===== config.mk =====
export PLATFORM = asap7
export DESIGN_NAME = user_entry
export DESIGN_NICKNAME = d
export VERILOG_FILES = /design/src/rtl/user_entry.sv
export SDC_FILE = /design/constraint.sdc
export NUM_CORES = 1
export LEC_CHECK = 0
export ABC_AREA = 1
export BUFFER_PORTS_ARGS = -buffer_cell BUFx2_ASAP7_75t_R
export CAP_MARGIN = 0
export CORE_MARGIN = 2
export CORE_UTILIZATION = 40
export CORNER = TC
export CTS_BUF_LIST = BUFx8_ASAP7_75t_R
export CTS_CLUSTER_SIZE = 24
export DETAILED_ROUTE_END_ITERATION = 12
export PLACE_DENSITY = 0.57
export SLEW_MARGIN = 25
export SYNTH_ARGS = -nofsm -noshare
export SYNTH_HDL_FRONTEND = slang
export SYNTH_SLANG_ARGS = --single-unit

===== constraint.sdc =====
# times in ps, capacitances in fF
create_clock -name clock -period 571 [get_ports clock]
set_input_delay 114.2 -clock clock [delete_from_list [all_inputs] [get_ports clock]]
set_output_delay 114.2 -clock clock [all_outputs]
set_load 0.5 [all_outputs]

===== src/rtl/user_entry.sv =====
// user_entry: synchronizes and debounces the slide switches and the submit button; one strobe per accepted press.
// Latency: raw press -> input_valid in DEBOUNCE_CYCLES+3 cycles; raw switch change -> switch_state in DEBOUNCE_CYCLES+2.
// Backpressure: none; input_valid is a single-cycle strobe that the consumer must sample when it is high.
module user_entry #(
  parameter int WIDTH           = 8,
  parameter int DEBOUNCE_CYCLES = 500000,
  parameter int CNT_W           = 20
) (
  input  logic             clock,
  input  logic             reset_n,
  input  logic [WIDTH-1:0] switches,
  input  logic             submit_button,
  input  logic             enable,
  output logic [WIDTH-1:0] user_input,
  output logic             input_valid,
  output logic [WIDTH-1:0] switch_state,
  output logic             button_held
);

  localparam logic [CNT_W-1:0] LP_CNT_MAX = CNT_W'(DEBOUNCE_CYCLES - 1);
  localparam logic [CNT_W-1:0] LP_CNT_ONE = CNT_W'(1);

  typedef enum logic [1:0] {
    S_IDLE         = 2'd0,
    S_FIRE         = 2'd1,
    S_WAIT_RELEASE = 2'd2
  } state_t;

  // Two-flop synchronizers plus the previous-cycle synchronized copy used for restart detection.
  logic [WIDTH-1:0] r_sw_meta;
  logic [WIDTH-1:0] r_sw_s;
  logic [WIDTH-1:0] r_sw_prev;
  logic             r_btn_meta;
  logic             r_btn_s;
  logic             r_btn_prev;

  // Debounce state.
  logic [CNT_W-1:0] r_sw_cnt;
  logic [WIDTH-1:0] r_switch_state;
  logic [CNT_W-1:0] r_btn_cnt;
  logic             r_button_held;

  // Arming: a press that straddles reset must be released before it may fire.
  logic [CNT_W-1:0] r_arm_cnt;
  logic             r_armed;

  // Press FSM and its registered outputs.
  state_t           r_state;
  logic [WIDTH-1:0] r_user_input;
  logic             r_input_valid;

  // Combinational helpers, all on synchronized copies only.
  logic             w_btn_pressed;
  logic             w_btn_prev_pressed;
  logic             w_btn_released_quiet;

  assign w_btn_pressed        = ~r_btn_s;
  assign w_btn_prev_pressed   = ~r_btn_prev;
  // Both synchronizer stages must read released so the reset value of the
  // pipeline alone can never satisfy the arming count.
  assign w_btn_released_quiet = r_btn_s & r_btn_meta & ~r_button_held;

  // Synchronize raw inputs; button flops reset to released (1).
  always_ff @(posedge clock or negedge reset_n) begin
    if (!reset_n) begin
      r_sw_meta  <= '0;
      r_sw_s     <= '0;
      r_sw_prev  <= '0;
      r_btn_meta <= 1'b1;
      r_btn_s    <= 1'b1;
      r_btn_prev <= 1'b1;
    end else begin
      r_sw_meta  <= switches;
      r_sw_s     <= r_sw_meta;
      r_sw_prev  <= r_sw_s;
      r_btn_meta <= submit_button;
      r_btn_s    <= r_btn_meta;
      r_btn_prev <= r_btn_s;
    end
  end

  // Switch debounce: accept a new value after DEBOUNCE_CYCLES identical samples.
  // A change while counting reloads 1 so the changed sample is the first of the run.
  always_ff @(posedge clock or negedge reset_n) begin
    if (!reset_n) begin
      r_sw_cnt       <= '0;
      r_switch_state <= '0;
    end else if (r_sw_s == r_switch_state) begin
      r_sw_cnt <= '0;
    end else if (r_sw_s != r_sw_prev) begin
      r_sw_cnt <= LP_CNT_ONE;
    end else if (r_sw_cnt == LP_CNT_MAX) begin
      r_switch_state <= r_sw_s;
      r_sw_cnt       <= '0;
    end else begin
      r_sw_cnt <= r_sw_cnt + LP_CNT_ONE;
    end
  end

  // Button debounce: same scheme on the pressed level, independent counter.
  always_ff @(posedge clock or negedge reset_n) begin
    if (!reset_n) begin
      r_btn_cnt     <= '0;
      r_button_held <= 1'b0;
    end else if (w_btn_pressed == r_button_held) begin
      r_btn_cnt <= '0;
    end else if (w_btn_pressed != w_btn_prev_pressed) begin
      r_btn_cnt <= LP_CNT_ONE;
    end else if (r_btn_cnt == LP_CNT_MAX) begin
      r_button_held <= w_btn_pressed;
      r_btn_cnt     <= '0;
    end else begin
      r_btn_cnt <= r_btn_cnt + LP_CNT_ONE;
    end
  end

  // Arm once the button has read quietly released for DEBOUNCE_CYCLES cycles; stays armed until reset.
  always_ff @(posedge clock or negedge reset_n) begin
    if (!reset_n) begin
      r_arm_cnt <= '0;
      r_armed   <= 1'b0;
    end else if (!w_btn_released_quiet) begin
      r_arm_cnt <= '0;
    end else if (!r_armed) begin
      if (r_arm_cnt == LP_CNT_MAX) begin
        r_armed <= 1'b1;
      end else begin
        r_arm_cnt <= r_arm_cnt + LP_CNT_ONE;
      end
    end
  end

  // Press FSM: the capture and strobe are registered on entry to FIRE, so input_valid
  // is high exactly while the FSM sits in FIRE and holds the pre-update switch_state.
  always_ff @(posedge clock or negedge reset_n) begin
    if (!reset_n) begin
      r_state       <= S_IDLE;
      r_user_input  <= '0;
      r_input_valid <= 1'b0;
    end else begin
      r_input_valid <= 1'b0;
      case (r_state)
        S_IDLE: begin
          if (r_button_held && r_armed) begin
            if (enable) begin
              r_state       <= S_FIRE;
              r_user_input  <= r_switch_state;
              r_input_valid <= 1'b1;
            end else begin
              r_state <= S_WAIT_RELEASE;
            end
          end
        end
        S_FIRE: begin
          r_state <= S_WAIT_RELEASE;
        end
        S_WAIT_RELEASE: begin
          if (!r_button_held) begin
            r_state <= S_IDLE;
          end
        end
        default: begin
          r_state <= S_IDLE;
        end
      endcase
    end
  end

  assign user_input   = r_user_input;
  assign input_valid  = r_input_valid;
  assign switch_state = r_switch_state;
  assign button_held  = r_button_held;

endmodule


==> impl_summary.txt, run 1 <==
----------------------------------------------------
[Setup path]
  Kind of critical path ... reg2reg
  Data arrival time of the worst path ... 439 ps
  Setup slack, reg-to-reg ... 181 ps
  Launching point of the worst reg2reg path ... r_arm_cnt[0]$_DFFE_PN0P_
  WP data required ... 620 ps
  Worst r2r dst ... r_arm_cnt[6]$_DFFE_PN0P_
  Cell chain of the critical path ... NOR2x2 > NAND2x2 > INVx2 > NAND2x1 > NOR2x1 > AOI21x1 > NOR2x2 > INVx2 > OAI21x1
  Critical path startpoint category ... flip-flop
  CP peak stage delay ... 83 ps
  Cell depth of the worst flop-to-flop path ... 9
  Crit end category ... flip-flop
  CP max FO ... 18
  Master of the slowest instance on the critical path ... NOR2x2

[Final layout]
  Final core utilization ... 46.6%
  Final layout net count ... 726
  Leading cell types in the layout, fill and taps excluded ... 108 x DFFASRHQNx1, 108 x TIEHIx1, 89 x INVx1
  Post-synthesis to final-layout area growth ... 13.0%
  Fraction of layout instances using a drive strength above 1 ... 18.4%
  Final non-filler cell area ... 97.6 sq um
  Antenna cell count ... 0

[Yosys]
  Yosys top cell by area ... DFFASRHQNx1
  Number of distinct standard cells referenced by the synthesized netlist ... 27
  Complex-gate fraction of the synthesized area ... 8.96%
  Sequential element share of the synthesized area ... 47.4%
  Avg Synthesized Cell Area ... 0.150 sq um
  Number of synthesis warnings ... 1
  Main combinational cell family by area after synthesis ... simple AND/OR/NAND/NOR gates
  Adder and majority cell fraction of the synthesized area ... 0%
  Number of flip-flops and latches in the synthesized netlist ... 108
  Most area-consuming cells after synthesis ... DFFASRHQNx1 47%, NOR2x1 7.4%, NAND2x1 6.3%
  Simple-gate share of the synthesized area ... 30.8%
  Synthesized cell area ... 86.4 sq um
  Fraction of synthesized cell area in xor and xnor cells ... 6.50%
  Fraction of synthesized cell area taken by the top area cell type ... 47.4%
  Synthesized instance count ... 574

[Routing]
  Count of vias placed by the detailed router ... 4997
  Average wire length per cell after detail routing ... 1.63 um
  Per-cell via count in the routed design ... 6.06
  Total wire length after detailed routing ... 1340 um
  M4 WL ... 71 um
  Post-detailed-route count of antenna-violating nets ... 0
  Number of remaining DRC errors ... 0
  Sum of routed wire segments on M2 ... 592 um
  Detailed Route Iter0 Violations ... 122
  1st-pass router iterations ... 4
  Sum of M3 wire segment lengths after detailed routing ... 648 um

[GRT]
  GRT M2 Usage ... 12.0%
  M3 track demand over resource in global routing ... 9.49%
  Overflow left after global routing ... 0
  Number of global-route vias before repair ... 4810
  Largest net degree at the start of global routing ... 59
  Wire length of the first global-routing pass ... 2310 um
  Most heavily used metal layer in global routing ... M2
  Global-route track usage on M4 ... 1.23%
  Total global-route track usage ... 4.95%

[Die]
  Horiz. Die Dim ... 18.7 um
  Die Footprint ... 349 sq um
  Num ports ... 30
  Core region area ... 209 sq um
  Vertical die dimension ... 18.7 um
  Effective utilization at floorplan ... 41.2%
  Cell Rows ... 53

[STA]
  Max-slew headroom ... 38.1%
  Share of the clock period used by the worst path ... 68.2%
  Final count of pins violating max slew ... 0
  Endpoints failing setup ... 0
  Maximum clock frequency ... 2570 MHz
  Transition time at the pin with the least slew margin ... 198 ps
  Post-layout min period ... 390 ps
  Post-route setup TNS ... 0 ps
  Final-report hold violation count ... 0
  Worst Skew ... 4.14 ps
  Unrepaired setup endpoints after global routing ... no

[Power]
  Tot Pwr ... 314 uW
  Peak supply drop ... 0.00116 V
  Leak Pwr ... 62.5 nW
  Power Dens Cells ... 3220 mW/mm^2

[Clocking]
  Cell at the root of the clock tree ... BUFx8
  Number of hold buffers added after CTS ... 0
  Number of clock buffers inserted by TritonCTS ... 9
  Bufs on Longest Clock Path ... 2
  Cells resized by post-CTS repair ... 0
  Clock tree from TritonCTS ... built
  Clk sink count ... 108
  Setup Fix Bufs, Post-CTS ... 0
  Post-CTS clock slew at the launch and capture registers of the worst setup and hold paths ... 20 ps
  Clock H-tree levels ... 3
  Latest clock arrival within the worst-skew pair ... 57 ps

[Hold path]
  Hold depth ... 1
  Startpoint of the worst hold path ... r_sw_meta[4]$_DFF_PN0_
  Worst hold path type ... reg2reg
  End point of the worst hold path ... r_sw_s[4]$_DFF_PN0_

[Place]
  RD Place Congestion ... 0.562
  Port bufs ... 29
  DP HPWL ... 996 um
  Cell area after placement ... 95.4 sq um

[Flow run]
  Number of violations of the max-capacitance limit ... 0

[Run status]
  Result of the run ... finished, final reports clean

----------------------------------------------------
## layout make-up
type / count / area, sq um
Fill cell: 1080 / 112
Multi-Input combinational cell: 359 / 39.9
Clock inverter: 4 / 0.292
Timing Repair Buffer: 33 / 2.48
Clock buffer: 11 / 1.92
Tie cell: 108 / 4.72
Tap cell: 106 / 3.09
Inverter: 95 / 4.24
Sequential cell: 108 / 40.9
## cells in the mapped netlist, drive strengths merged
library cell / count
AND3: 26
AND2: 16
AND4: 14
NOR3: 13
XOR2: 25
INV: 95
NOR2: 83
BUF: 11
AOI21: 11
OR4: 7
NAND2: 66
AO21: 20
OAI21: 35
TIEHI: 1
XNOR2: 10
DFFASRHQN: 108
OR3: 4
NAND3: 23
OA21: 6
## power by group
part | switching (mW) | internal [mW] | leakage, nW
Clock | 0.0745 | 0.0682 | 2.93
Combinational | 0.0171 | 0.00729 | 42.7
Sequential | 0.00292 | 0.144 | 16.9
## routing by layer
layer	vias up	part of all wire (%)
M7	-	0
M6	0	0
M4	22	5.3
M1	1963	-
M2	2881	44
M5	0	2.3
M3	131	48
## worst max path at each step
stage / start / end / slack, ps
detailed placement: r_arm_cnt[3]$_DFFE_PN0P_ / r_arm_cnt[8]$_DFFE_PN0P_ / 183
global placement: r_arm_cnt[3]$_DFFE_PN0P_ / r_arm_cnt[8]$_DFFE_PN0P_ / 186
global route: r_arm_cnt[0]$_DFFE_PN0P_ / r_arm_cnt[8]$_DFFE_PN0P_ / 160
CTS: r_arm_cnt[3]$_DFFE_PN0P_ / r_arm_cnt[8]$_DFFE_PN0P_ / 180
floorplan: r_sw_cnt[0]$_DFF_PN0_ / r_sw_cnt[13]$_DFF_PN0_ / 267
finish: r_arm_cnt[0]$_DFFE_PN0P_ / r_arm_cnt[6]$_DFFE_PN0P_ / 181
## sequential cells by signal, summed over array words and instances, names as in the netlist
name,count
r_armed,1
button_held,1
r_btn_meta,1
input_valid,1
r_sw_s,8
r_sw_prev,8
r_sw_cnt,20
r_arm_cnt,20
r_btn_prev,1
r_sw_meta,8
switch_state,8
r_btn_s,1
r_btn_cnt,20
r_state,2
user_input,8
## worst max-delay path, delay by kind of cell, from the launching register on
family,cells,cell delay (ps)
simple gates,5,159
compound gates,2,84
flops,1,75
buf+inv,2,61
## cells by family after synthesis
family,Yosys count
xor gates and xnor gates,35
and+or+nand+nor,252
AOI/OAI and AO/OA,72
buffers and inverters,106
DFF,108
other,1
## metrics by stage
stage               instances  hold WS (ps)  setup WS (ps)
floorplan                 681          46.6            267
global placement          809          47.5            186
detailed placement        809          47.1            183
CTS                       824          45.1            180
global route              824          44.6            160
finish                    824          44.5            181
(Power assumes the default switching activity.)
==> inputs of run 2 (changes only) <==
PLACE_DENSITY = 0.59   (was 0.57)
clock period = 330 ps   (was 571 ps; I/O delays follow)
==> run 2 against run 1 <==
Effect of this change: sequential power grew 72%; global-route usage barely moved; non-clock buffer count grew 10; routed wire length increased by 0.67%; largest cell class unchanged; highest routed layer unchanged.
==> impl_summary.txt, run 2 (synthesized netlist as in run 1, its figures left out) <==
----------------------------------------------------
[GRT]
  Largest net degree at the start of global routing ... 37 (-37%)
  Number of global-route vias before repair ... 4872 (+1.3%)
  Total global-route track usage ... 4.90% (-0.049 points)
  Wire length of the first global-routing pass ... 2280 um (-1.1%)
  Overflow left after global routing ... 0 (unchanged)

[Die]
  Horiz. Die Dim ... 18.7 um (unchanged)
  Die Footprint ... 349 sq um (unchanged)
  Vertical die dimension ... 18.7 um (unchanged)
  Core region area ... 209 sq um (unchanged)
  Num ports ... 30 (unchanged)
  Effective utilization at floorplan ... 41.2% (unchanged)
  Cell Rows ... 53 (unchanged)

[Setup path]
  Crit path to ... r_sw_cnt[14]$_DFF_PN0_
  WP data required ... 379 ps (-242 ps)
  Launching point of the worst reg2reg path ... r_sw_cnt[0]$_DFF_PN0_
  Setup slack, reg-to-reg ... 22 ps (-159 ps)
  Worst r2r dst ... r_sw_cnt[14]$_DFF_PN0_
  Kind of critical path ... reg2reg
  Cell depth of the worst flop-to-flop path ... 8 (-1)
  Critical path startpoint category ... flip-flop
  Crit end category ... flip-flop
  CP max FO ... 12 (-6)
  Worst Setup SP ... r_sw_cnt[0]$_DFF_PN0_
  Data arrival time of the worst path ... 356 ps (-82 ps)

[STA]
  Endpoints failing setup ... 0 (unchanged)
  Final count of pins violating max slew ... 0 (unchanged)
  Post-layout min period ... 308 ps (-81.6 ps)
  Worst Skew ... 4.39 ps (+0.245 ps)
  Unrepaired setup endpoints after global routing ... no
  Final-report hold violation count ... 0 (unchanged)
  Max-slew headroom ... 56.1% (+18 points)
  Post-route setup TNS ... 0 ps (unchanged)
  Maximum clock frequency ... 3250 MHz (+27%)
  Transition time at the pin with the least slew margin ... 140 ps (-57.6 ps)
  Share of the clock period used by the worst path ... 93.3% (+25 points)

[Place]
  DP HPWL ... 1030 um (+3.5%)
  RD Place Congestion ... 0.548 (-2.4%)
  Cell area after placement ... 96.5 sq um (+1.1%)
  Port bufs ... 29 (unchanged)

[Clocking]
  Number of hold buffers added after CTS ... 0 (unchanged)
  Clk sink count ... 108 (unchanged)
  Latest clock arrival within the worst-skew pair ... 57 ps (about the same)
  Number of clock buffers inserted by TritonCTS ... 9 (unchanged)
  Clock tree from TritonCTS ... built
  Cells resized by post-CTS repair ... 0 (unchanged)
  Bufs on Longest Clock Path ... 2 (unchanged)
  Setup Fix Bufs, Post-CTS ... 0 (unchanged)
  Post-CTS clock slew at the launch and capture registers of the worst setup and hold paths ... 22 ps (+2 ps)
  Cell at the root of the clock tree ... BUFx8
  Clock H-tree levels ... 3 (unchanged)

[Routing]
  Post-detailed-route count of antenna-violating nets ... 0 (unchanged)
  Per-cell via count in the routed design ... 6.04 (-0.41%)
  Count of vias placed by the detailed router ... 5043 (+0.92%)
  Average wire length per cell after detail routing ... 1.62 um (-0.66%)
  Detailed Route Iter0 Violations ... 68 (-44%)
  1st-pass router iterations ... 3 (-1)
  Number of remaining DRC errors ... 0 (unchanged)
  Total wire length after detailed routing ... 1350 um (+0.67%)

[Final layout]
  Filler Cell Count ... 1064 (-1.5%)
  Final non-filler cell area ... 99.6 sq um (+2.1%)
  Post-synthesis to final-layout area growth ... 15.4%
  Final layout net count ... 736 (+1.4%)
  Fraction of layout instances using a drive strength above 1 ... 19.6% (+1.2 points)
  Antenna cell count ... 0 (unchanged)
  Largest registers ... r_arm_cnt x20, r_btn_cnt x20, r_sw_cnt x20
  Leading cell types in the layout, fill and taps excluded ... 108 x DFFASRHQNx1, 108 x TIEHIx1, 89 x INVx1

[Power]
  Power Dens Cells ... 5590 mW/mm^2 (+74%)
  Peak supply drop ... 0.00288 V (+150%)
  Leak Pwr ... 65.1 nW (+4.0%)

[Flow run]
  Number of violations of the max-capacitance limit ... 0 (unchanged)

[Run status]
  Result of the run ... finished, final reports clean

[Hold path]
  Worst hold path type ... in2reg

----------------------------------------------------
==> run 2: cell types whose count changed in the layout (fill, tap and decap cells not counted), sizes merged <==
cell,change
INV,-1
BUF,+8
CKINVDC,+4
==> run 2: critical path: stages, from the launching register on <==
cell and delay [ps]:
DFFASRHQNx1 79, NOR2x2 27, NAND2x2 20, NOR2x2 19, NAND2x1 15, NOR2x2 14, INVx2 18, NAND2x2 68
NOR2x1 32
==> run 2: final cells by class <==
class,count,area (sq um),area share [%]
repair buffers,43,3.53,3.54
multi-input cells,359,39.9,40.1
flip-flops and latches,108,40.9,41.1
tie cells,108,4.72,4.74
clock inverters,7,1.60,1.61
well taps,106,3.09,3.10
clock buffers,9,1.57,1.58
inverters,95,4.24,4.26
==> run 2: how the worst min path moves through the flow <==
| stage | start | to | depth (start not counted) |
|---|---|---|---|
| 2_1_floorplan | reset_n | r_btn_meta$_DFF_PN1_ | 0 |
| 3_3_place_gp | r_sw_meta[1]$_DFF_PN0_ | r_sw_s[1]$_DFF_PN0_ | 1 |
| 3_5_place_dp | r_sw_meta[0]$_DFF_PN0_ | r_sw_s[0]$_DFF_PN0_ | 1 |
| 4_1_cts | switches[4] | r_sw_meta[4]$_DFF_PN0_ | 1 |
| 5_1_grt | switches[5] | r_sw_meta[5]$_DFF_PN0_ | 1 |
| 6_report | submit_button | r_btn_meta$_DFF_PN1_ | 1 |
==> run 2: metrics by stage <==
stage	hold slack, ps	power, mW	util [%]	worst slack [ps]	std cells
after global routing	2.06	0.579	47.6	7.17	835
after floorplan	39.3	0.291	-	26.2	681
after detailed placement	47.3	0.305	46.1	22.6	819
final	7.31	0.557	47.6	22.1	835
after CTS	5.18	0.564	47.6	21.1	835
after global placement	46.9	0.304	46.1	26.8	819
==> run 2: routing by layer <==
| metal | vias to the layer above | part of all wire [%] | GRT usage (%) | routed length [um] |
|---|---|---|---|---|
| M7 | - | 0 | 0 | 0 |
| M6 | 0 | 0 | 0 | 0 |
| M5 | 0 | 2.3 | 1.26 | 31 |
| M4 | 24 | 5.0 | 1.41 | 67 |
| M3 | 153 | 51 | 9.90 | 684 |
| M2 | 2882 | 42 | 11.3 | 569 |
| M1 | 1984 | - | - | - |
==> run 2: power breakdown <==
group | switching, mW | internal, mW
Combinational | 0.0303 | 0.0137
Sequential | 0.00464 | 0.249
Clock | 0.151 | 0.109
==> inputs of run 3 (changes only) <==
MAX_ROUTING_LAYER = M5   (was not set)
==> run 3 against run 2 <==
Effect of this change: clock skew increased by 0.70 ps; routed wire length up 3.1%; count of clock-buffer cells in the layout unchanged; worst hold slack got worse by 0.22 ps; die area unchanged.
==> impl_summary.txt, run 3 (synthesized netlist as in run 1, its figures left out) <==
----------------------------------------------------
[Run status]
  Result of the run ... finished, final reports clean

[STA]
  Max-slew headroom ... 59.9% (+3.7 points)
  Worst Skew ... 5.09 ps (+0.703 ps)
  Final count of pins violating max slew ... 0 (unchanged)
  Transition time at the pin with the least slew margin ... 128 ps (-12.0 ps)
  Post-route setup TNS ... 0 ps (unchanged)
  Share of the clock period used by the worst path ... 93.4% (+0.094 points)
  Maximum clock frequency ... 3240 MHz (-0.10%)
  Post-layout min period ... 308 ps (+0.309 ps)
  Unrepaired setup endpoints after global routing ... no
  Worst hold slack ... 7.09 ps (-0.215 ps)
  Endpoints failing setup ... 0 (unchanged)
  Final-report hold violation count ... 0 (unchanged)

[Routing]
  Number of remaining DRC errors ... 0 (unchanged)
  Post-detailed-route count of antenna-violating nets ... 0 (unchanged)
  Count of vias placed by the detailed router ... 5159 (+2.3%)
  Total wire length after detailed routing ... 1400 um (+3.1%)
  Average wire length per cell after detail routing ... 1.66 um (+2.7%)
  Detailed Route Iter0 Violations ... 143 (+110%)
  Per-cell via count in the routed design ... 6.16 (+1.9%)
  1st-pass router iterations ... 3 (unchanged)

[Die]
  Cell Rows ... 53 (unchanged)
  Horiz. Die Dim ... 18.7 um (unchanged)
  Core region area ... 209 sq um (unchanged)
  Vertical die dimension ... 18.7 um (unchanged)
  Die Footprint ... 349 sq um (unchanged)
  Num ports ... 30 (unchanged)
  Effective utilization at floorplan ... 41.2% (unchanged)

[Hold path]
  Startpoint of the worst hold path ... switches[1]
  Hold depth ... 1 (unchanged)
  Worst hold path type ... in2reg
  End point of the worst hold path ... r_sw_meta[1]$_DFF_PN0_

[GRT]
  Number of global-route vias before repair ... 5045 (+3.6%)
  Total global-route track usage ... 6.64% (+1.7 points)
  Wire length of the first global-routing pass ... 2370 um (+3.8%)
  Overflow left after global routing ... 0 (unchanged)
  Largest net degree at the start of global routing ... 37 (unchanged)

[Final layout]
  Post-synthesis to final-layout area growth ... 15.6%
  Fraction of layout instances using a drive strength above 1 ... 19.9% (+0.33 points)
  Leading cell types in the layout, fill and taps excluded ... 108 x DFFASRHQNx1, 108 x TIEHIx1, 89 x INVx1
  Final core utilization ... 47.7% (+0.10 points)
  Antenna cell count ... 0 (unchanged)
  Final layout net count ... 739 (+0.41%)
  Largest registers ... r_arm_cnt x20, r_btn_cnt x20, r_sw_cnt x20
  Final non-filler cell area ... 99.9 sq um (+0.22%)

[Clocking]
  Number of hold buffers added after CTS ... 0 (unchanged)
  Clk sink count ... 108 (unchanged)
  Bufs on Longest Clock Path ... 2 (unchanged)
  Clock tree from TritonCTS ... built
  Number of clock buffers inserted by TritonCTS ... 9 (unchanged)
  Cell at the root of the clock tree ... BUFx8
  Setup Fix Bufs, Post-CTS ... 0 (unchanged)
  Latest clock arrival within the worst-skew pair ... 58 ps (about the same)
  Clock H-tree levels ... 3 (unchanged)
  Cells resized by post-CTS repair ... 0 (unchanged)
  Post-CTS clock slew at the launch and capture registers of the worst setup and hold paths ... 23 ps (about the same)

[Power]
  Leak Pwr ... 66.1 nW (+1.6%)
  Peak supply drop ... 0.00242 V (-16%)
  Power Dens Cells ... 5600 mW/mm^2 (+0.13%)

[Place]
  RD Place Congestion ... 0.602 (+9.8%)
  Cell area after placement ... 96.4 sq um (about the same)
  Port bufs ... 29 (unchanged)
  DP HPWL ... 1040 um (+1.3%)

[Setup path]
  WP data required ... 369 ps (-9 ps)
  Worst r2r dst ... r_sw_cnt[16]$_DFF_PN0_
  Critical path startpoint category ... flip-flop
  Kind of critical path ... reg2reg
  Launching point of the worst reg2reg path ... r_sw_cnt[0]$_DFF_PN0_
  CP max FO ... 9 (-3)
  Cell depth of the worst flop-to-flop path ... 7 (-1)
  Data arrival time of the worst path ... 347 ps (-9 ps)
  Crit end category ... flip-flop
  Setup slack, reg-to-reg ... 22 ps (about the same)

[Flow run]
  Number of violations of the max-capacitance limit ... 0 (unchanged)

----------------------------------------------------
-- run 3: cell count changes in the layout (fill, tap and decap cells not counted), sizes merged --
| cell | change |
|---|---|
| BUF | +3 |
| CKINVDC | -1 |
| INV | +1 |
-- run 3: final cells by class --
type	count	area, sq um
clock inverter	7	1.44
tie	108	4.72
tap	106	3.09
inverter	95	4.24
fill	1087	110
multi-input combinational	359	39.9
sequential	108	40.9
timing repair buffer	46	3.91
clock buffer	9	1.57
-- run 3: worst max-delay path by stage --
stage,startpoint,end,slack (ps),depth (start not counted)
2_1_floorplan,r_sw_cnt[0]$_DFF_PN0_,r_sw_cnt[13]$_DFF_PN0_,26,9
3_3_place_gp,r_sw_cnt[0]$_DFF_PN0_,r_sw_cnt[14]$_DFF_PN0_,12,8
3_5_place_dp,r_sw_cnt[0]$_DFF_PN0_,r_sw_cnt[14]$_DFF_PN0_,7,8
4_1_cts,r_sw_cnt[0]$_DFF_PN0_,r_sw_cnt[14]$_DFF_PN0_,7,8
5_1_grt,r_sw_cnt[0]$_DFF_PN0_,r_sw_cnt[16]$_DFF_PN0_,8,7
6_report,r_sw_cnt[0]$_DFF_PN0_,r_sw_cnt[16]$_DFF_PN0_,22,7
-- run 3: power breakdown --
group          internal (mW)  leakage (nW)  switching [mW]
Sequential             0.249          16.9         0.00470
Clock                  0.109          3.18           0.152
Combinational         0.0138          46.1          0.0306
Total                  0.372          66.1           0.188
-- run 3: critical path, cell delays in order (launching register included) --
cell,delay [ps]
DFFASRHQNx1,79
NOR2x2,27
NAND2x2,34
NOR3x1,37
NAND2x1,29
NOR2x1,33
AND2x2,35
NOR3x2,13
-- run 3: metrics by stage --
stage	cells	worst slack, ps	power [mW]
after CTS	834	6.55	0.565
after detailed placement	818	7.03	0.305
after floorplan	681	26.2	0.291
after global routing	838	8.25	0.579
final	838	21.8	0.559
after global placement	818	11.8	0.305
-- run 3: routing by layer --
| metal | up-vias | routed length [um] | global-route usage (%) | share of wire [%] |
|---|---|---|---|---|
| M7 | - | 0 | - | 0 |
| M6 | 0 | 0 | - | 0 |
| M5 | 0 | 30 | 1.36 | 2.2 |
| M4 | 23 | 77 | 1.28 | 5.5 |
| M3 | 175 | 704 | 10.3 | 50 |
| M2 | 2969 | 583 | 11.8 | 42 |
| M1 | 1992 | - | - | - |
